The PDK used here is IHP SG13G2 with a modified .lib file: the timing, capacitance and power values were changed, while the .lef, .gds and wire RC files are unchanged. All results below are for the modified .lib, and differ from what the original PDK gives.

===== src/rtl/round_sched.sv =====
// round_sched: two requesters (A, B) share one rounding datapath through a
// two-stage pipeline. S1 holds the captured request and its tag, S2 holds the
// registered rounded result and flags.
// Build option: define ROUND_SCHED_FIXED_PRIO_EN for fixed-priority arbitration
// (A always beats B). The default build is round-robin with a last_grant bit.

module rounding_module #(
  parameter int IS_DOUBLE = 0,
  parameter int TOTAL_WIDTH = (IS_DOUBLE != 0) ? 106 : 48,
  parameter int HIGH_PART_WIDTH = (IS_DOUBLE != 0) ? 52 : 23,
  parameter int LOW_PART_WIDTH = (IS_DOUBLE != 0) ? 53 : 24
) (
  input  logic [1:0]                 mode,
  input  logic                       sign,
  input  logic [TOTAL_WIDTH-1:0]     value,
  output logic [HIGH_PART_WIDTH-1:0] rounded,
  output logic                       precise,
  output logic                       overflow,
  output logic                       no_round
);
  localparam int HW = HIGH_PART_WIDTH;
  localparam int LW = LOW_PART_WIDTH;

  logic [HW-1:0] high;
  logic [LW-1:0] low;
  logic          guard;
  logic          sticky;
  logic          inc;
  logic          all_ones;
  logic          unused_top;

  // The top bit above the high/low split does not take part in rounding.
  assign unused_top = value[TOTAL_WIDTH-1];

  // Split, pick the per-mode increment, saturate when the high part wraps.
  always_comb begin
    high     = value[HW+LW-1:LW];
    low      = value[LW-1:0];
    guard    = low[LW-1];
    sticky   = |low[LW-2:0];
    all_ones = &high;
    inc      = 1'b0;
    case (mode)
      2'b00:   inc = 1'b0;
      2'b01:   inc = ~sign & (|low);
      2'b10:   inc = sign & (|low);
      default: inc = guard & (sticky | high[0]);
    endcase
    if (inc && all_ones) begin
      rounded = {1'b0, {(HW-1){1'b1}}};
    end else begin
      rounded = high + {{(HW-1){1'b0}}, inc};
    end
    precise  = ~(|low);
    overflow = all_ones & inc;
    no_round = ~inc;
  end
endmodule

module round_sched #(
  parameter int IS_DOUBLE = 0,
  parameter int TOTAL_WIDTH = (IS_DOUBLE != 0) ? 106 : 48,
  parameter int HIGH_PART_WIDTH = (IS_DOUBLE != 0) ? 52 : 23,
  parameter int LOW_PART_WIDTH = (IS_DOUBLE != 0) ? 53 : 24
) (
  input  logic                       clk,
  input  logic                       rst,
  input  logic                       a_valid,
  output logic                       a_ready,
  input  logic [1:0]                 a_mode,
  input  logic [TOTAL_WIDTH-1:0]     a_value,
  input  logic                       a_sign,
  input  logic                       b_valid,
  output logic                       b_ready,
  input  logic [1:0]                 b_mode,
  input  logic [TOTAL_WIDTH-1:0]     b_value,
  input  logic                       b_sign,
  output logic                       out_valid,
  input  logic                       out_ready,
  output logic [HIGH_PART_WIDTH-1:0] out_rounded,
  output logic                       out_tag,
  output logic                       out_precise,
  output logic                       out_overflow,
  output logic                       out_no_round
);
  logic                       s1_valid_q, s1_valid_d;
  logic [1:0]                 s1_mode_q, s1_mode_d;
  logic                       s1_sign_q, s1_sign_d;
  logic [TOTAL_WIDTH-1:0]     s1_value_q, s1_value_d;
  logic                       s1_tag_q, s1_tag_d;
  logic                       s2_valid_q, s2_valid_d;
  logic [HIGH_PART_WIDTH-1:0] s2_rounded_q, s2_rounded_d;
  logic                       s2_tag_q, s2_tag_d;
  logic                       s2_precise_q, s2_precise_d;
  logic                       s2_overflow_q, s2_overflow_d;
  logic                       s2_no_round_q, s2_no_round_d;
`ifndef ROUND_SCHED_FIXED_PRIO_EN
  logic                       last_grant_q, last_grant_d;
`endif

  logic                       s2_load;
  logic                       s1_open;
  logic                       grant_a;
  logic                       grant_b;
  logic [HIGH_PART_WIDTH-1:0] rnd_value;
  logic                       rnd_precise;
  logic                       rnd_overflow;
  logic                       rnd_no_round;

  rounding_module #(
    .IS_DOUBLE      (IS_DOUBLE),
    .TOTAL_WIDTH    (TOTAL_WIDTH),
    .HIGH_PART_WIDTH(HIGH_PART_WIDTH),
    .LOW_PART_WIDTH (LOW_PART_WIDTH)
  ) u_round (
    .mode    (s1_mode_q),
    .sign    (s1_sign_q),
    .value   (s1_value_q),
    .rounded (rnd_value),
    .precise (rnd_precise),
    .overflow(rnd_overflow),
    .no_round(rnd_no_round)
  );

  // Arbitration and pipeline advance; ready is held low while in reset.
  always_comb begin
    s2_load = s1_valid_q & (~s2_valid_q | out_ready);
    s1_open = ~s1_valid_q | s2_load;
`ifdef ROUND_SCHED_FIXED_PRIO_EN
    grant_a = a_valid;
    grant_b = b_valid & ~a_valid;
`else
    grant_a = a_valid & (~b_valid | last_grant_q);
    grant_b = b_valid & (~a_valid | ~last_grant_q);
`endif
    a_ready = s1_open & grant_a & ~rst;
    b_ready = s1_open & grant_b & ~rst;
  end

  // Next-state for both stages and the grant history.
  always_comb begin
    s1_valid_d    = s1_valid_q;
    s1_mode_d     = s1_mode_q;
    s1_sign_d     = s1_sign_q;
    s1_value_d    = s1_value_q;
    s1_tag_d      = s1_tag_q;
    s2_valid_d    = s2_valid_q;
    s2_rounded_d  = s2_rounded_q;
    s2_tag_d      = s2_tag_q;
    s2_precise_d  = s2_precise_q;
    s2_overflow_d = s2_overflow_q;
    s2_no_round_d = s2_no_round_q;
`ifndef ROUND_SCHED_FIXED_PRIO_EN
    last_grant_d  = last_grant_q;
`endif
    if (s2_load) begin
      s2_valid_d    = 1'b1;
      s2_rounded_d  = rnd_value;
      s2_tag_d      = s1_tag_q;
      s2_precise_d  = rnd_precise;
      s2_overflow_d = rnd_overflow;
      s2_no_round_d = rnd_no_round;
      s1_valid_d    = 1'b0;
    end else if (out_ready) begin
      s2_valid_d = 1'b0;
    end
    if (a_ready) begin
      s1_valid_d = 1'b1;
      s1_mode_d  = a_mode;
      s1_sign_d  = a_sign;
      s1_value_d = a_value;
      s1_tag_d   = 1'b0;
`ifndef ROUND_SCHED_FIXED_PRIO_EN
      last_grant_d = 1'b0;
`endif
    end else if (b_ready) begin
      s1_valid_d = 1'b1;
      s1_mode_d  = b_mode;
      s1_sign_d  = b_sign;
      s1_value_d = b_value;
      s1_tag_d   = 1'b1;
`ifndef ROUND_SCHED_FIXED_PRIO_EN
      last_grant_d = 1'b1;
`endif
    end
  end

  // Pipeline registers; reset empties both stages and lets A win the first tie.
  always_ff @(posedge clk or posedge rst) begin
    if (rst) begin
      s1_valid_q    <= 1'b0;
      s1_mode_q     <= 2'b00;
      s1_sign_q     <= 1'b0;
      s1_value_q    <= '0;
      s1_tag_q      <= 1'b0;
      s2_valid_q    <= 1'b0;
      s2_rounded_q  <= '0;
      s2_tag_q      <= 1'b0;
      s2_precise_q  <= 1'b0;
      s2_overflow_q <= 1'b0;
      s2_no_round_q <= 1'b0;
`ifndef ROUND_SCHED_FIXED_PRIO_EN
      last_grant_q  <= 1'b1;
`endif
    end else begin
      s1_valid_q    <= s1_valid_d;
      s1_mode_q     <= s1_mode_d;
      s1_sign_q     <= s1_sign_d;
      s1_value_q    <= s1_value_d;
      s1_tag_q      <= s1_tag_d;
      s2_valid_q    <= s2_valid_d;
      s2_rounded_q  <= s2_rounded_d;
      s2_tag_q      <= s2_tag_d;
      s2_precise_q  <= s2_precise_d;
      s2_overflow_q <= s2_overflow_d;
      s2_no_round_q <= s2_no_round_d;
`ifndef ROUND_SCHED_FIXED_PRIO_EN
      last_grant_q  <= last_grant_d;
`endif
    end
  end

  assign out_valid    = s2_valid_q;
  assign out_rounded  = s2_rounded_q;
  assign out_tag      = s2_tag_q;
  assign out_precise  = s2_precise_q;
  assign out_overflow = s2_overflow_q;
  assign out_no_round = s2_no_round_q;
endmodule


===== config.mk =====
export PLATFORM = ihp-sg13g2
export DESIGN_NAME = round_sched
export DESIGN_NICKNAME = d
export VERILOG_FILES = /design/src/rtl/round_sched.sv
export SDC_FILE = /design/constraint.sdc
export NUM_CORES = 1
export LEC_CHECK = 0
export ABC_AREA = 1
export ABC_CLOCK_PERIOD_IN_PS = 4000
export BUFFER_PORTS_ARGS = -buffer_cell sg13g2_buf_4
export CORE_AREA = 18 18 184 187
export CTS_CLUSTER_SIZE = 6
export DETAILED_ROUTE_END_ITERATION = 6
export DIE_AREA = 0 0 202 205
export GPL_TIMING_DRIVEN = 0
export LIB_FILES = /design/modified/sg13g2_stdcell_typ_1p20V_25C.lib
export SYNTH_ARGS = -nofsm -noshare
export SYNTH_HDL_FRONTEND = slang
export SYNTH_SLANG_ARGS = --single-unit

===== constraint.sdc =====
create_clock -name clk -period 4 [get_ports clk]
set_input_delay 1.2 -clock clk [delete_from_list [all_inputs] [get_ports clk]]
set_output_delay 1.2 -clock clk [all_outputs]
set_load 0.02 [all_outputs]

===== ihp-sg13g2_excerpts/config.mk =====
# From ihp-sg13g2/config.mk (excerpt)
# The design's config.mk overrides what is set with ?=.
export DONT_USE_CELLS += \
sg13g2_lgcp_1 \
sg13g2_sighold \
sg13g2_slgcp_1 \
sg13g2_dfrbp_2
export IO_PLACER_V ?= Metal2
export IO_PLACER_H ?= Metal3
export MIN_ROUTING_LAYER    ?= Metal2
export MAX_ROUTING_LAYER    ?= Metal5

===== ihp-sg13g2_excerpts/tech.lef =====
# From ihp-sg13g2/lef/sg13g2_tech.lef (excerpt)
LAYER Metal2
  TYPE ROUTING ;
  DIRECTION VERTICAL ;
  PITCH 0.48 ;
  WIDTH 0.20 ;
END Metal2
LAYER Metal3
  TYPE ROUTING ;
  DIRECTION HORIZONTAL ;
  PITCH 0.42 ;
  WIDTH 0.20 ;
END Metal3
LAYER Metal4
  TYPE ROUTING ;
  DIRECTION VERTICAL ;
  PITCH 0.48 ;
  WIDTH 0.20 ;
END Metal4
LAYER Metal5
  TYPE ROUTING ;
  DIRECTION HORIZONTAL ;
  PITCH 0.42 ;
  WIDTH 0.20 ;
END Metal5
# From ihp-sg13g2/lef/sg13g2_stdcell.lef (excerpt)
SITE CoreSite
  CLASS CORE ;
  SIZE 0.48 BY 3.78 ;
END CoreSite

===== ihp-sg13g2_excerpts/setRC.tcl =====
# From ihp-sg13g2/setRC.tcl (excerpt)
# Resistance in kohm and capacitance in pF, per um of wire. Final timing uses extracted values instead.
set_layer_rc -layer Metal2 -resistance 2.53519E-03 -capacitance 1.69121E-04
set_layer_rc -layer Metal3 -resistance 1.54329E-03 -capacitance 1.82832E-04
set_layer_rc -layer Metal4 -resistance 6.31424E-04 -capacitance 1.66454E-04
set_layer_rc -layer Metal5 -resistance 6.84051E-04 -capacitance 8.57431E-05
set_wire_rc -signal -resistance 2.07259E-03 -capacitance 1.73072E-04
set_wire_rc -clock -resistance 2.48603E-03 -capacitance 1.44812E-04

===== ihp-sg13g2_excerpts/modified/cells.lib =====
/* Modified .lib (not the original IHP SG13G2 values) */
/* Excerpt of the modified library that the flow read. It holds, for a selection of cell families,
   the type with the most instances after synthesis of run 1. Some cells of the worst setup path
   after synthesis of run 1 are included. Delay tables are given for some arcs of that path, cut to
   the rows and columns near its slews and loads. The other tables are samples, cut to their first
   index points. Other cells, attributes and tables are omitted. */
/* /design/modified/sg13g2_stdcell_typ_1p20V_25C.lib (modified) */
library (sg13g2_stdcell_typ_1p20V_25C) {
  delay_model : table_lookup;
  capacitive_load_unit (1,pf);
  leakage_power_unit : "1pW";
  time_unit : "1ns";
  voltage_unit : "1V";
  input_threshold_pct_fall : 50;
  input_threshold_pct_rise : 50;
  nom_voltage : 1.2;
  output_threshold_pct_fall : 50;
  output_threshold_pct_rise : 50;
  slew_lower_threshold_pct_fall : 20;
  slew_lower_threshold_pct_rise : 20;
  slew_upper_threshold_pct_fall : 80;
  slew_upper_threshold_pct_rise : 80;
  power_lut_template (POWER_7x7ds1) {
    variable_1 : input_transition_time;
    variable_2 : total_output_net_capacitance;
  }
  lu_table_template (TIMING_DELAY_7x7ds1) {
    variable_1 : input_net_transition;
    variable_2 : total_output_net_capacitance;
  }
  power_lut_template (passive_POWER_7x1ds1) {
    variable_1 : input_transition_time;
  }
  cell (sg13g2_a21oi_1) {
    area : 9.072;
    cell_leakage_power : 144.241;
    pin (Y) {
      direction : "output";
      function : "!((A1*A2)+B1)";
      timing () {
        related_pin : "A1";
        timing_sense : negative_unate;
        timing_type : combinational;
        cell_rise (TIMING_DELAY_7x7ds1) {
          index_1 ("0.0186, 0.0966");
          index_2 ("0.001, 0.0234");
          values ( \
            "0.082562, 0.314517", \
            "0.12786, 0.371645" \
          );
        }
      }
    }
    pin (A1) {
      direction : "input";
      capacitance : 0.00328517;
      rise_capacitance : 0.00325465;
      fall_capacitance : 0.00331569;
    }
    pin (A2) {
      direction : "input";
      capacitance : 0.00332394;
      rise_capacitance : 0.00337444;
      fall_capacitance : 0.00327344;
    }
    pin (B1) {
      direction : "input";
      capacitance : 0.00313734;
      rise_capacitance : 0.00321419;
      fall_capacitance : 0.00306049;
    }
  }
  cell (sg13g2_and2_1) {
    area : 9.072;
    cell_leakage_power : 299.99;
    pin (X) {
      direction : "output";
      function : "(A*B)";
      timing () {
        related_pin : "A";
        timing_sense : positive_unate;
        timing_type : combinational;
        cell_rise (TIMING_DELAY_7x7ds1) {
          index_1 ("0.0186, 0.0966");
          index_2 ("0.001, 0.0234");
          values ( \
            "0.10475, 0.21343", \
            "0.15561, 0.265827" \
          );
        }
      }
    }
    pin (A) {
      direction : "input";
      capacitance : 0.00330533;
      rise_capacitance : 0.00330768;
      fall_capacitance : 0.00330296;
    }
    pin (B) {
      direction : "input";
      capacitance : 0.00329696;
      rise_capacitance : 0.00336635;
      fall_capacitance : 0.00322756;
    }
  }
  cell (sg13g2_buf_1) {
    area : 7.2576;
    cell_leakage_power : 239.388;
    pin (X) {
      direction : "output";
      function : "A";
      timing () {
        related_pin : "A";
        timing_sense : positive_unate;
        timing_type : combinational;
        cell_rise (TIMING_DELAY_7x7ds1) {
          index_1 ("0.0186, 0.0966");
          index_2 ("0.039, 0.0648");
          values ( \
            "0.18908, 0.274675", \
            "0.229521, 0.314981" \
          );
        }
      }
    }
    pin (A) {
      direction : "input";
      capacitance : 0.00235393;
      rise_capacitance : 0.00238444;
      fall_capacitance : 0.00232341;
    }
  }
  cell (sg13g2_dfrbpq_1) {
    area : 48.9888;
    cell_leakage_power : 918.929;
    pin (Q) {
      direction : "output";
      function : "IQ";
      timing () {
        related_pin : "CLK";
        timing_sense : non_unate;
        timing_type : rising_edge;
        cell_rise (TIMING_DELAY_7x7ds1) {
          index_1 ("0.0186, 0.0966");
          index_2 ("0.001, 0.0234");
          values ( \
            "0.273546, 0.387723", \
            "0.339295, 0.454479" \
          );
        }
      }
    }
    pin (CLK) {
      direction : "input";
      capacitance : 0.00326822;
      rise_capacitance : 0.00350383;
      fall_capacitance : 0.00299334;
      internal_power () {
        rise_power (passive_POWER_7x1ds1) {
          index_1 ("0.0186, 0.0966, 0.174");
          values ( \
            "0.0177853, 0.0171634, 0.0172059" \
          );
        }
      }
    }
    pin (D) {
      direction : "input";
      capacitance : 0.00167515;
      rise_capacitance : 0.00166325;
      fall_capacitance : 0.00168707;
    }
    pin (RESET_B) {
      direction : "input";
      capacitance : 0.00600226;
      rise_capacitance : 0.00601398;
      fall_capacitance : 0.00599249;
    }
    ff (IQ,IQN) {
      clear : "RESET_B'";
      clocked_on : "CLK";
      next_state : "D";
    }
  }
  cell (sg13g2_inv_1) {
    area : 5.4432;
    cell_leakage_power : 146.167;
    pin (Y) {
      direction : "output";
      function : "!(A)";
      timing () {
        related_pin : "A";
        timing_sense : negative_unate;
        timing_type : combinational;
        cell_fall (TIMING_DELAY_7x7ds1) {
          index_1 ("0.0966, 0.174");
          index_2 ("0.001, 0.0234");
          values ( \
            "0.0503989, 0.14967", \
            "0.0640166, 0.192907" \
          );
        }
      }
      internal_power () {
        related_pin : "A";
        rise_power (POWER_7x7ds1) {
          index_1 ("0.0186, 0.0966");
          index_2 ("0.001, 0.0234, 0.039");
          values ( \
            "0.00221682, 0.00285069, 0.00284198", \
            "0.00221616, 0.00249784, 0.00260976" \
          );
        }
      }
    }
    pin (A) {
      direction : "input";
      capacitance : 0.00329757;
      rise_capacitance : 0.00335708;
      fall_capacitance : 0.00323807;
    }
  }
  cell (sg13g2_mux2_1) {
    area : 18.144;
    cell_leakage_power : 468.044;
    pin (X) {
      direction : "output";
      function : "(!S*A0)+(S*A1)";
      timing () {
        related_pin : "A0";
        timing_sense : positive_unate;
        timing_type : combinational;
        cell_rise (TIMING_DELAY_7x7ds1) {
          index_1 ("0.0186, 0.0966");
          index_2 ("0.001, 0.0234");
          values ( \
            "0.135307, 0.256255", \
            "0.196129, 0.317647" \
          );
        }
      }
    }
    pin (A0) {
      direction : "input";
      capacitance : 0.00275274;
      rise_capacitance : 0.00279478;
      fall_capacitance : 0.0027107;
    }
    pin (A1) {
      direction : "input";
      capacitance : 0.00285576;
      rise_capacitance : 0.00289763;
      fall_capacitance : 0.0028139;
    }
    pin (S) {
      direction : "input";
      capacitance : 0.00499981;
      rise_capacitance : 0.00504562;
      fall_capacitance : 0.00495399;
    }
  }
  cell (sg13g2_nand2_1) {
    area : 7.2576;
    cell_leakage_power : 134.055;
    pin (Y) {
      direction : "output";
      function : "!(A*B)";
      timing () {
        related_pin : "A";
        timing_sense : negative_unate;
        timing_type : combinational;
        cell_rise (TIMING_DELAY_7x7ds1) {
          index_1 ("0.0186, 0.0966");
          index_2 ("0.001, 0.0234");
          values ( \
            "0.0397565, 0.152006", \
            "0.0764848, 0.226648" \
          );
        }
      }
    }
    pin (A) {
      direction : "input";
      capacitance : 0.00380943;
      rise_capacitance : 0.00386448;
      fall_capacitance : 0.00375437;
    }
    pin (B) {
      direction : "input";
      capacitance : 0.00393112;
      rise_capacitance : 0.00408676;
      fall_capacitance : 0.00377546;
    }
  }
  cell (sg13g2_nor2_1) {
    area : 7.2576;
    cell_leakage_power : 101.996;
    pin (Y) {
      direction : "output";
      function : "!(A+B)";
      internal_power () {
        related_pin : "B";
        rise_power (POWER_7x7ds1) {
          index_1 ("0.0186, 0.0966, 0.174");
          index_2 ("0.001, 0.0234, 0.039");
          values ( \
            "0.00362848, 0.00430715, 0.00431122", \
            "0.00349298, 0.0038957, 0.0039534", \
            "0.00374328, 0.00385977, 0.0038907" \
          );
        }
      }
    }
    pin (A) {
      direction : "input";
      capacitance : 0.00270621;
      rise_capacitance : 0.00268084;
      fall_capacitance : 0.00273157;
    }
    pin (B) {
      direction : "input";
      capacitance : 0.00259796;
      rise_capacitance : 0.00266357;
      fall_capacitance : 0.00253235;
    }
  }
  cell (sg13g2_nor2b_1) {
    area : 9.072;
    pin (Y) {
      direction : "output";
      function : "!(A+!B_N)";
      timing () {
        related_pin : "A";
        timing_sense : negative_unate;
        timing_type : combinational;
        cell_fall (TIMING_DELAY_7x7ds1) {
          index_1 ("0.0186, 0.0966, 0.174");
          index_2 ("0.001, 0.0234");
          values ( \
            "0.0216463, 0.0729754", \
            "0.0426484, 0.11859", \
            "0.0539365, 0.152609" \
          );
        }
      }
    }
    pin (A) {
      direction : "input";
      capacitance : 0.0026019;
      rise_capacitance : 0.00266767;
      fall_capacitance : 0.00253613;
    }
    pin (B_N) {
      direction : "input";
      capacitance : 0.00201668;
      rise_capacitance : 0.00204356;
      fall_capacitance : 0.00198981;
    }
  }
  cell (sg13g2_nor3_1) {
    area : 9.072;
    pin (Y) {
      direction : "output";
      function : "!(A+B+C)";
      timing () {
        related_pin : "C";
        timing_sense : negative_unate;
        timing_type : combinational;
        cell_rise (TIMING_DELAY_7x7ds1) {
          index_1 ("0.0186, 0.0966");
          index_2 ("0.001, 0.0234");
          values ( \
            "0.0544203, 0.253344", \
            "0.0791287, 0.282467" \
          );
        }
      }
    }
    pin (A) {
      direction : "input";
      capacitance : 0.00267977;
      rise_capacitance : 0.00264342;
      fall_capacitance : 0.00271612;
    }
    pin (B) {
      direction : "input";
      capacitance : 0.00268981;
      rise_capacitance : 0.00268126;
      fall_capacitance : 0.00269837;
    }
    pin (C) {
      direction : "input";
      capacitance : 0.0025799;
      rise_capacitance : 0.0026488;
      fall_capacitance : 0.00251099;
    }
  }
  cell (sg13g2_o21ai_1) {
    area : 9.072;
    cell_leakage_power : 188.694;
    pin (Y) {
      direction : "output";
      function : "!((A1+A2)*B1)";
      timing () {
        related_pin : "A1";
        timing_sense : negative_unate;
        timing_type : combinational;
        cell_rise (TIMING_DELAY_7x7ds1) {
          index_1 ("0.0186, 0.0966");
          index_2 ("0.001, 0.0234, 0.039");
          values ( \
            "0.0862255, 0.288479, 0.426969", \
            "0.122999, 0.330281, 0.469137" \
          );
        }
      }
    }
    pin (A1) {
      direction : "input";
      capacitance : 0.0030344;
      rise_capacitance : 0.00311776;
      fall_capacitance : 0.00295103;
    }
    pin (A2) {
      direction : "input";
      capacitance : 0.00300654;
      rise_capacitance : 0.00317479;
      fall_capacitance : 0.00283829;
    }
    pin (B1) {
      direction : "input";
      capacitance : 0.00288867;
      rise_capacitance : 0.00296966;
      fall_capacitance : 0.00280768;
    }
  }
  cell (sg13g2_xnor2_1) {
    area : 14.5152;
    cell_leakage_power : 278.517;
    pin (Y) {
      direction : "output";
      function : "!(A^B)";
      timing () {
        related_pin : "A";
        timing_sense : non_unate;
        timing_type : combinational;
        cell_rise (TIMING_DELAY_7x7ds1) {
          index_1 ("0.0186, 0.0966, 0.174");
          index_2 ("0.001, 0.0234");
          values ( \
            "0.0603797, 0.206921", \
            "0.090951, 0.242627", \
            "0.109942, 0.273467" \
          );
        }
      }
    }
    pin (A) {
      direction : "input";
      capacitance : 0.00579044;
      rise_capacitance : 0.00582463;
      fall_capacitance : 0.00575626;
    }
    pin (B) {
      direction : "input";
      capacitance : 0.00524096;
      rise_capacitance : 0.0052629;
      fall_capacitance : 0.00521902;
    }
  }
}

# results with the modified .lib
# Cells and area after synthesis of run 1, for the excerpt's cell types

Instances and area:

| cell type                     | number | area of all instances (µm²) |
|---|---|---|
| nor2_1                        | 165    | 1197.5 |
| inv_1                         | 108    | 587.9 |
| dfrbpq_1                      | 81     | 3968.1 |
| a21oi_1                       | 64     | 580.6 |
| nor3_1                        | 64     | 580.6 |
| buf_1                         | 13     | 94.3 |
| xnor2_1                       | 9      | 130.6 |
| nand2_1                       | 9      | 65.3 |
| nor2b_1                       | 8      | 72.6 |
| o21ai_1                       | 4      | 36.3 |
| and2_1                        | 2      | 18.1 |
| mux2_1                        | 1      | 18.1 |
| types not in the excerpt (15) | 69     | 787.1 |
| total                         | 597    | 8137.3 |

# Worst setup path after synthesis of run 1, arc by arc

OpenSTA, ideal clock, no wires.

Path kind: input port to output port
Input arrival: 1.2000 ns

Arc by arc:

| cell type | arc    | transitions  | input slew (ns) | load capacitance (pF) | cell delay (ns) | output arrival (ns) |
|---|---|---|---|---|---|---|
| inv_1     | A to Y | fall to rise | 0.0000          | 0.0053                | 0.0346          | 1.2346 |
| nor2b_1   | A to Y | rise to fall | 0.0329          | 0.0025                | 0.0293          | 1.2639 |
| nor3_1    | C to Y | fall to rise | 0.0232          | 0.0060                | 0.1007          | 1.3646 |
| inv_1     | A to Y | rise to fall | 0.1134          | 0.0027                | 0.0615          | 1.4261 |
| nor2_1    | A to Y | fall to rise | 0.0413          | 0.0028                | 0.0588          | 1.4848 |
| buf_2     | A to X | rise to rise | 0.0497          | 0.0260                | 0.1302          | 1.6151 |
| buf_1     | A to X | rise to rise | 0.0765          | 0.0451                | 0.2392          | 1.8543 |

Data arrival time: 1.8543 ns
Data required time: 2.8000 ns
Slack: 0.9457 ns

# results with the modified .lib
==> results.txt, run 1 <==
----------------------------------------------------
[Routing]
  Per-cell via count in the routed design ... 5.090
  Routed Antenna Nets ... 0
  Vias post-DR ... slightly above 4000
  Routed length per instance ... between 20 and 25 um
  Drt initial violations ... around 110
  Count of TritonRoute iterations in the first routing pass ... 4
  Detailed-route wire length ... 19950 um
  Total DRC errors in the routed layout ... 0

[Critical path]
  Delay of the slowest cell on the worst path ... 0.22 ns
  Crit end category ... output port
  Maximum fanout along the worst path ... 8
  Critical Path RT ... between 2 and 3 ns
  Buffering stage count on the worst path with inverters included ... 8
  Kind of cell adding the most delay to the critical path ... buffers and inverters
  Slowest-stage cell, CP ... sg13g2_buf_1
  Startpoint kind of the worst setup timing path ... input pin
  Data arrival time at the worst-slack endpoint ... between 2 and 3 ns
  Critical-path cell list ... buf_4, inv_1, nor2b_1, nor3_1, inv_1, nor2_1, buf_2, buf_1, buf_1, buf_1, buf_4
  Startpoint-to-endpoint class of the critical path ... input pin to output port
  Most numerous cell on the critical path ... sg13g2_buf_1

[Placement]
  Inst Count DP ... 772
  Final weighted congestion of routability-driven global placement ... between 0.5 and 0.6
  Placed wire-length estimate ... ~17000 um
  Worst setup timing slack at the placement stage ... 0.2897 ns
  Input/output buffers ... roughly 130

[STA]
  Hold Fails Final Rpt ... 0
  Maximum clock frequency ... ~270 MHz
  Max-slew violation count ... 0
  Ratio of final minimum period to clock period ... 0.9278
  Setup TNS Final ... 0 ns
  Normalized max-slew margin ... 0.8602
  Period minus WS final ... between 3 and 4 ns
  RSZ-0062 raised after global routing ... no
  Pins over their fanout limit ... 1
  Final setup violation count ... 0
  Slew at the pin closest to its max-slew limit ... about 0.35 ns
  Clk_skew ... approximately 0.017 ns
  Final worst-path setup slack ... 0.2886 ns

[Clocking]
  Reg clk slew, reported paths ... 0.04 ns
  Clock tree from TritonCTS ... built
  CTS Root Cell ... sg13g2_buf_8
  Max clock buf depth ... 2
  Cts-stage hold buffer count ... 0
  Number of cells upsized or downsized after cts ... 0
  CTS sink cnt ... 81
  Count of buffers added by post-CTS timing repair for setup ... 0
  Total number of H-tree levels ... 4
  Clk Latency, worst-skew pair ... about 0.38 ns
  Clock buffer count from CTS ... 17

[Floorplan]
  Area of the die ... a little over 0.04 mm2
  Std cell rows ... 44
  Die outline width ... just over 200 um
  I/O pin total ... between 100 and 150
  Core outline area ... roughly 0.028 mm2
  Well Taps ... 0
  Height of the die ... between 200 and 250 um
  Initial Utilization ... 0.2955

[Synthesis]
  Synthesized area divided by synthesized cell count ... 13.63 um2
  Cell variety after synth ... 27
  Largest cells by area after synthesis ... sg13g2_dfrbpq_1, sg13g2_nor2_1, sg13g2_inv_1
  Synthesis warning total ... 1
  Count of mapped cells out of synthesis ... roughly 600
  Proportion of netlist area held by the largest area contributor ... 0.4876
  Syn nets ... 704
  Post-synthesis sequential element count ... 81
  Leading area contributor after synthesis ... sg13g2_dfrbpq_1
  Portion of the post-synthesis area used by sequential elements ... 0.4876
  Post-Synthesis Cell Area ... 0.008138 mm2

[Job]
  Number of max-cap violations ... 0

[Global route]
  Number of antenna violations at the first check in global routing ... 0
  Number of global-route vias before repair ... approximately 4500
  Global-route wire length before repair ... a little over 30000 um
  Global route total overflow ... 0
  Largest net degree at the start of global routing ... 17
  Overall fraction of global-route tracks in use ... 0.06730

[Outcome]
  Outcome ... finished, violations left
  Failing checks ... max-fanout violations

[Power]
  Areal power density over the cells ... ~410 mW/mm2
  Standby leakage power ... 1366 nW
  Worst IR Drop VDD ... approximately 5600 uV

[Final layout]
  Count of nets after finishing ... roughly 900
  Final std cells w/o fill ... around 800
  Area Overhead vs Synth ... 37.77%
  Antenna diodes ... 0
  Filler cells ... approximately 1800
  Layout cell share with drive strength beyond 1 ... 0.2550

[Hold path]
  Tightest Hold Check Type ... flop to flop

----------------------------------------------------
## power by group
part           total [W]  switching (W)  internal (W)
registers        0.00252       0.000134       0.00238
logic           0.000910       0.000400      0.000510
clock network    0.00114       0.000290      0.000850
total            0.00457       0.000824       0.00374
## through the flow
step | area [um2] | hold WS, ns | util | total power (W)
after floorplan | 8138 | 0.4974 | - | 0.003028
after global placement | 10080 | 0.4616 | 0.3661 | 0.003437
after detailed placement | 10380 | 0.4582 | 0.3769 | 0.003465
after CTS | 11210 | 0.4795 | 0.4070 | 0.004611
after global routing | 11210 | 0.5142 | 0.4070 | 0.004751
final | 11210 | 0.4750 | 0.4070 | 0.004568
## worst paths after layout
| kind | from | endpoint | slack [ns] | depth (start not counted) |
|---|---|---|---|---|
| max reg2reg | out_valid | s1_mode_q[1] | 1.58 | 12 |
| max | b_valid | a_ready | 0.29 | 11 |
| min reg2reg | out_rounded[13] | out_rounded[13] | 0.47 | 2 |
| min in group asynchronous | rst | s1_value_q[23] | 1.52 | 3 |
| min | out_rounded[13] | out_rounded[13] | 0.47 | 2 |
| max in group asynchronous | rst | s1_value_q[10] | 1.71 | 5 |
## area by class of cell
type	instances	area, um2	area share
clock buffer	17	749.3	0.06684
buffer	27	241.3	0.02152
sequential	81	3968	0.3539
timing repair buffer	175	2243	0.2000
inverter	120	675.0	0.06020
clock inverter	15	81.65	0.007283
multi-input combinational	369	3253	0.2902
## routing by layer
layer   GRT usage  up-vias  wire, um
Metal4          0        0       344
Metal3     0.1120       28      9257
Metal5          0        -         0
Metal2     0.1632     1743     10350
Metal1          -     2321         -
## layout by cell type (no fill, tap or decap)
cell             Yosys  layout
sg13g2_nor2b_1       8       8
sg13g2_nand2_2       2       2
sg13g2_inv_1       108     123
sg13g2_and2_1        2       2
sg13g2_nor3_2        5       5
sg13g2_buf_16        0      16
sg13g2_a22oi_1       8       8
sg13g2_buf_1        13      54
sg13g2_buf_2        12      12
sg13g2_nor3_1       64      64
sg13g2_and3_2        1       1
sg13g2_nor2b_2       5       5
sg13g2_buf_4         1     135
sg13g2_a21oi_2       1       1
sg13g2_and3_1        1       1
sg13g2_dfrbpq_1     81      81
sg13g2_nand2_1       9       9
sg13g2_o21ai_1       4       4
sg13g2_buf_8         1       2
sg13g2_nor4_2        4       4
sg13g2_nand3_1       1       1
sg13g2_nor2_2       10      10
sg13g2_inv_2        12      12
sg13g2_mux2_1        1       1
sg13g2_xnor2_1       9       9
sg13g2_nor2_1      165     165
sg13g2_nor4_1        5       5
sg13g2_a21oi_1      64      64
## logic make-up (layout without fill, tap and decap cells)
kind of cell / after synthesis / count (layout) / share of synthesized area
multiplexers: 1 / 1 / 0.002230
XOR/XNOR: 9 / 9 / 0.01605
AND/OR/NAND/NOR: 282 / 282 / 0.2932
buffers and inverters: 147 / 354 / 0.1126
flip-flops: 81 / 81 / 0.4876
AO/OA/AOI/OAI: 77 / 77 / 0.08826
## synthesized netlist by cell type, drive strengths merged
master,number
a21oi,65
a22oi,8
and2,2
and3,2
buf,27
dfrbpq,81
inv,120
mux2,1
nand2,11
nand3,1
nor2,175
nor2b,13
nor3,69
nor4,9
o21ai,4
xnor2,9
## worst register-to-register path: cells and delay by family (launching register included)
kind,cells,stage delay (ns)
buf+inv,7,1.17
simple gates,4,0.52
flops,1,0.37
compound gates,1,0.14
## state kept, by name, summed over array words and instances, names as in the netlist
name,flops
s1_value_q,47
out_rounded,23
s1_mode_q,2
last_grant_q,1
out_no_round,1
out_overflow,1
out_precise,1
out_tag,1
out_valid,1
s1_sign_q,1
s1_tag_q,1
s1_valid_q,1
Note: power is estimated with default switching activity, not from simulation.
==> run 2, diff against run 1 <==
--- a/config.mk
+++ b/config.mk
@@ -8,12 +8,13 @@
 export ABC_AREA = 1
 export ABC_CLOCK_PERIOD_IN_PS = 4000
 export BUFFER_PORTS_ARGS = -buffer_cell sg13g2_buf_4
-export CORE_AREA = 18 18 184 187
+export CORE_AREA = 18 18 204 133
 export CTS_CLUSTER_SIZE = 6
 export DETAILED_ROUTE_END_ITERATION = 6
-export DIE_AREA = 0 0 202 205
+export DIE_AREA = 0 0 222 151
 export GPL_TIMING_DRIVEN = 0
 export LIB_FILES = /design/modified/sg13g2_stdcell_typ_1p20V_25C.lib
+export PLACE_DENSITY = 0.66
 export SYNTH_ARGS = -nofsm -noshare
 export SYNTH_HDL_FRONTEND = slang
 export SYNTH_SLANG_ARGS = --single-unit
# results with the modified .lib
==> results.txt, run 2 (same netlist as run 1, synthesis figures left out) <==
----------------------------------------------------
[Final layout]
  Layout cell share with drive strength beyond 1 ... 0.2559
  Commonest cells after routing, fill and taps aside ... sg13g2_nor2_1, sg13g2_buf_4, sg13g2_inv_1
  Number of flip-flops in the largest register ... 47
  Most common cell after layout, fill and taps aside ... sg13g2_nor2_1
  Final core occ ... 0.5326
  Largest Register ... s1_value_q
  Area Overhead vs Synth ... 37.88%
  Antenna diodes ... 0
  Count of nets after finishing ... about 900

[Critical path]
  Reg2Reg Setup Slack ... between 1.5 and 2 ns
  Maximum fanout along the worst path ... 8
  Startpoint-to-endpoint class of the critical path ... input pin to output port
  Start point of the critical path ... b_valid
  Startpoint kind of the worst setup timing path ... input pin
  Crit end category ... output port
  Critical Path RT ... approximately 2.8 ns
  Data arrival time at the worst-slack endpoint ... 2.50 ns
  Start of the worst register-to-register path ... s1_value_q[34]

[STA]
  RSZ-0062 raised after global routing ... no
  Final worst-path setup slack ... around 0.30 ns
  Clk_skew ... about 0.0083 ns
  Pins over their fanout limit ... 1
  Post-route worst hold slack ... between 0.4 and 0.5 ns
  Slew at the pin closest to its max-slew limit ... between 0.3 and 0.4 ns
  Maximum clock frequency ... ~270 MHz
  Ratio of final minimum period to clock period ... 0.9255
  Normalized max-slew margin ... 0.8598
  Hold Fails Final Rpt ... 0
  Final setup violation count ... 0
  Max-slew violation count ... 0
  Period minus WS final ... about 3.7 ns

[Routing]
  Vias post-DR ... 4306
  Count of TritonRoute iterations in the first routing pass ... 4
  Total DRC errors in the routed layout ... 0
  Detailed-route wire length ... 20710 um
  Routed Antenna Nets ... 0
  Per-cell via count in the routed design ... about 5.3
  Drt initial violations ... 153
  Routed length per instance ... between 20 and 30 um

[Hold path]
  Min-Delay Startpoint ... out_rounded[11]
  Tightest Hold Check Type ... flop to flop

[Floorplan]
  Std cell rows ... 30
  Die outline width ... 222 um
  Height of the die ... approximately 150 um
  Initial Utilization ... 0.3863
  Area of the die ... roughly 0.034 mm2
  I/O pin total ... between 100 and 150
  Core outline area ... 0.02107 mm2
  Well Taps ... 0

[Clocking]
  CTS sink cnt ... 81
  Reg clk slew, reported paths ... approximately 0.040 ns
  Clock tree from TritonCTS ... built
  Clock buffer count from CTS ... 17
  Max clock buf depth ... 2
  Clk Latency, worst-skew pair ... 0.37 ns
  Count of buffers added by post-CTS timing repair for setup ... 0
  Total number of H-tree levels ... 4
  CTS Root Cell ... sg13g2_buf_8

[Global route]
  Overall fraction of global-route tracks in use ... 0.08538
  Global-route wire length before repair ... 31740 um
  Global route total overflow ... 0
  Largest net degree at the start of global routing ... 17
  Number of global-route vias before repair ... 4649
  Number of antenna violations at the first check in global routing ... 0

[Power]
  Clock group share of total power ... 0.250
  Total internal power ... 0.003743 W
  Total Power Consumption ... between 0.004 and 0.005 W
  Switching Fraction ... 0.1848
  Standby leakage power ... 917.2 nW
  Part of the power in registers ... 0.547
  Net switching power of the design ... roughly 0.00085 W
  Worst IR Drop VDD ... between 4000 and 5000 uV
  Comb power frac ... 0.202
  Areal power density over the cells ... around 410 mW/mm2

[Outcome]
  Failing checks ... max-fanout violations
  Outcome ... finished, violations left

[Placement]
  Final weighted congestion of routability-driven global placement ... 0.5419
  Worst setup timing slack at the placement stage ... between 0.15 and 0.2 ns
  Placed wire-length estimate ... 17530 um
  Input/output buffers ... approximately 130

[Job]
  Number of max-cap violations ... 0

----------------------------------------------------
## run 2: cell types whose count changed in the layout (fill, tap and decap cells not counted)
cell	before	now
sg13g2_buf_2	12	13
## run 2: final cells by class
class	count	area, um2
Timing Repair Buffer	176	2252
Fill cell	1194	9845
Buffer	27	241.3
Clock buffer	17	749.3
Sequential cell	81	3968
Inverter	120	675.0
Multi-Input combinational cell	369	3253
Clock inverter	15	81.65
## run 2: metrics by stage
| stage | area [um2] | cells | TNS, ns |
|---|---|---|---|
| 2_1_floorplan | 8138 | 597 | 0 |
| 3_3_place_gp | 10080 | 731 | -54.16 |
| 3_5_place_dp | 10390 | 773 | 0 |
| 4_1_cts | 11220 | 805 | 0 |
| 5_1_grt | 11220 | 805 | 0 |
| 6_report | 11220 | 805 | 0 |
## run 2: power groups by stage
| stage | logic, W | clock network [W] | registers [W] |
|---|---|---|---|
| global placement | 0.000893 | 0 | 0.00254 |
| CTS | 0.000942 | 0.00116 | 0.00252 |
| floorplan | 0.000450 | 0 | 0.00258 |
| global route | 0.00103 | 0.00119 | 0.00254 |
| finish | 0.000928 | 0.00115 | 0.00251 |
| detailed placement | 0.000935 | 0 | 0.00253 |
## run 2: repair_timing
item / CTS / global route
endpoints found under the setup margin: 0 / 1
gates resized for setup: 0 / 1
hold buffers: 0 / 0
## run 2: worst max-delay path, cell delays in order
cell,delay [ns]
sg13g2_buf_4,0.07
sg13g2_inv_1,0.05
sg13g2_nor2b_1,0.04
sg13g2_nor3_1,0.11
sg13g2_inv_1,0.06
sg13g2_nor2_1,0.07
sg13g2_buf_2,0.12
sg13g2_buf_1,0.22
sg13g2_buf_1,0.20
sg13g2_buf_2,0.20
sg13g2_buf_4,0.17
## run 2: metal layers
layer | global-route usage | vias to the layer above | wire (um) | share of wire
Metal3 | 0.1459 | 61 | 9775 | 0.47
Metal4 | 0.0008134 | 0 | 406 | 0.020
Metal1 | - | 2320 | - | -
Metal2 | 0.2011 | 1925 | 10520 | 0.51
Metal5 | 0 | - | 0 | 0
## run 2: final timing paths
path,cells after the start,end
worst max-delay path,11,a_ready
worst min-delay path,2,out_rounded[11]
worst max register to register,11,out_rounded[17]
worst min register to register,2,out_rounded[11]
max in group asynchronous,5,out_rounded[3]
min in group asynchronous,3,s1_value_q[38]
==> run 3, diff against run 2 <==
--- a/config.mk
+++ b/config.mk
@@ -6,7 +6,7 @@
 export NUM_CORES = 1
 export LEC_CHECK = 0
 export ABC_AREA = 1
-export ABC_CLOCK_PERIOD_IN_PS = 4000
+export ABC_CLOCK_PERIOD_IN_PS = 3100
 export BUFFER_PORTS_ARGS = -buffer_cell sg13g2_buf_4
 export CORE_AREA = 18 18 204 133
 export CTS_CLUSTER_SIZE = 6
==> constraint.sdc (replaced) <==
create_clock -name clk -period 3.1 [get_ports clk]
set_input_delay 0.93 -clock clk [delete_from_list [all_inputs] [get_ports clk]]
set_output_delay 0.93 -clock clk [all_outputs]
set_load 0.02 [all_outputs]
# results with the modified .lib
==> results.txt, run 3 (same netlist as run 1, synthesis figures left out) <==
----------------------------------------------------
[Final layout]
  Most common cell after layout, fill and taps aside ... sg13g2_nor2_1
  Antenna diodes ... 0
  Count of nets after finishing ... 899
  Largest Register ... s1_value_q
  Final std cells w/o fill ... ~810
  Commonest cells after routing, fill and taps aside ... sg13g2_nor2_1, sg13g2_buf_4, sg13g2_inv_1
  Area Overhead vs Synth ... 38.08%
  Design area ... 0.01124 mm2
  Layout cell share with drive strength beyond 1 ... 0.2596
  Number of flip-flops in the largest register ... 47

[Global route]
  Largest net degree at the start of global routing ... 17
  Overall fraction of global-route tracks in use ... 0.08556
  Global-route wire length before repair ... about 32000 um
  Number of global-route vias before repair ... roughly 4700
  Global route total overflow ... 0
  Number of antenna violations at the first check in global routing ... 0

[Job]
  Number of max-cap violations ... 0

[Clocking]
  CTS sink cnt ... between 80 and 90
  Count of buffers added by post-CTS timing repair for setup ... 0
  Clock tree from TritonCTS ... built
  CTS Root Cell ... sg13g2_buf_8
  Reg clk slew, reported paths ... 0.04 ns
  Clk Latency, worst-skew pair ... 0.37 ns
  Total number of H-tree levels ... 4
  Clock buffer count from CTS ... 17
  Max clock buf depth ... 2

[Critical path]
  Data arrival time at the worst-slack endpoint ... 2.05 ns
  Startpoint-to-endpoint class of the critical path ... input pin to output port
  Start of the worst register-to-register path ... s1_value_q[34]
  Slowest-stage cell, CP ... sg13g2_buf_4
  Cells on worst reg2reg path ... 11
  Buffering stage count on the worst path with inverters included ... 8
  Delay of the slowest cell on the worst path ... approximately 0.16 ns
  Most numerous cell on the critical path ... sg13g2_buf_4
  Kind of cell adding the most delay to the critical path ... buffers and inverters
  Startpoint kind of the worst setup timing path ... input pin
  Critical Path RT ... ~2.2 ns
  Maximum fanout along the worst path ... 8
  Capture instance of the worst register-to-register path ... out_rounded[7]
  Crit end category ... output port
  Start point of the critical path ... b_valid
  Critical-path cell list ... buf_4, inv_1, nor2b_1, nor3_1, inv_1, nor2_1, buf_2, buf_4, buf_2, buf_4, buf_4
  Reg2Reg Setup Slack ... just under 0.6 ns

[STA]
  RSZ-0062 raised after global routing ... no
  Clk_skew ... between 0.005 and 0.006 ns
  Period minus WS final ... 2.983 ns
  Max-slew violation count ... 0
  Setup TNS Final ... 0 ns
  Hold Fails Final Rpt ... 0
  Post-route worst hold slack ... 0.4791 ns
  Ratio of final minimum period to clock period ... 0.9622
  Final setup violation count ... 0
  Normalized max-slew margin ... 0.8452
  Slew at the pin closest to its max-slew limit ... around 0.39 ns
  Pins over their fanout limit ... 1
  Final worst-path setup slack ... about 0.12 ns
  Maximum clock frequency ... between 300 and 400 MHz

[Routing]
  Count of TritonRoute iterations in the first routing pass ... 4
  Routed length per instance ... roughly 26 um
  Routed Antenna Nets ... 0
  Per-cell via count in the routed design ... between 5 and 6
  Drt initial violations ... 176
  Vias post-DR ... between 4000 and 5000
  Total DRC errors in the routed layout ... 0
  Detailed-route wire length ... slightly above 20000 um
  Length of routed Metal4 wiring ... about 360 um
  Routed length on Metal2 ... around 11000 um
  Metal3 wire length ... approximately 9700 um

[Power]
  Switching Fraction ... 0.1863
  Clock group share of total power ... 0.251
  Worst IR Drop VDD ... 21170 uV
  Net switching power of the design ... about 0.0011 W
  Comb power frac ... 0.202
  Standby leakage power ... slightly above 900 nW
  Total internal power ... slightly below 0.005 W
  Part of the power in registers ... 0.546
  Areal power density over the cells ... roughly 530 mW/mm2

[Placement]
  Input/output buffers ... between 100 and 150
  Placed wire-length estimate ... between 15000 and 20000 um
  Inst Count DP ... roughly 770
  Worst setup timing slack at the placement stage ... -0.2012 ns
  Post-detailed-placement cell area ... between 0.01 and 0.015 mm2
  Final weighted congestion of routability-driven global placement ... ~0.54

[Floorplan]
  Well Taps ... 0
  Core outline area ... around 0.021 mm2
  Std cell rows ... 30
  Area of the die ... 0.03352 mm2
  I/O pin total ... between 100 and 150
  Height of the die ... approximately 150 um
  Die outline width ... roughly 220 um
  Initial Utilization ... 0.3863

[Hold path]
  End point of the worst hold path ... out_rounded[15]
  Worst hold stages ... 2
  Min-Delay Startpoint ... out_rounded[15]
  Tightest Hold Check Type ... flop to flop

[Outcome]
  Outcome ... finished, violations left
  Failing checks ... max-fanout violations

----------------------------------------------------
## run 3: metal layers
metal	up-vias	track usage	part of all wire
Metal5	-	0	0
Metal4	0	0	0.017
Metal3	58	0.1477	0.47
Metal2	1925	0.2004	0.51
Metal1	2321	-	-
## run 3: layout make-up
class	count	area [um2]
repair buffers	176	2264
fillers	1190	9829
clock inverters	15	81.65
clock buffers	17	749.3
inverters	120	676.8
flip-flops and latches	81	3968
multi-input cells	369	3253
plain buffers	27	243.1
## run 3: tightest hold or removal path, delay by kind of cell (launching register included)
family	cells	cell delay [ns]
DFF	1	0.32
and+or+nand+nor	2	0.11
## run 3: timing repair
action | 4_1_cts | 5_1_grt
setup endpoints to repair | 1 | 1
hold endpoints to repair | 0 | 0
hold buffers | 0 | 0
resized for setup | 3 | 2
## run 3: worst max-delay path by stage
stage / slack, ns / cells after the start / to
finish: 0.12 / 11 / a_ready
CTS: 0.02 / 11 / a_ready
global route: 0.004 / 11 / a_ready
global placement: 0.12 / 2 / s1_value_q[10]
detailed placement: -0.20 / 11 / a_ready
floorplan: 0.59 / 1 / last_grant_q
## run 3: stage by stage
step	utilization	total power (W)
finish	0.5334	0.005939
global route	0.5334	0.006157
CTS	0.5331	0.005965
detailed placement	0.4932	0.004475
global placement	0.4787	0.004420
floorplan	-	0.003896
## run 3: power by group through the flow
stage                     Clock [W]  Sequential, W  Combinational, W
final                       0.00149        0.00325           0.00120
after global routing        0.00156        0.00328           0.00132
after CTS                   0.00150        0.00325           0.00121
after detailed placement          0        0.00327           0.00120
after global placement            0        0.00327           0.00115
after floorplan                   0        0.00332          0.000580
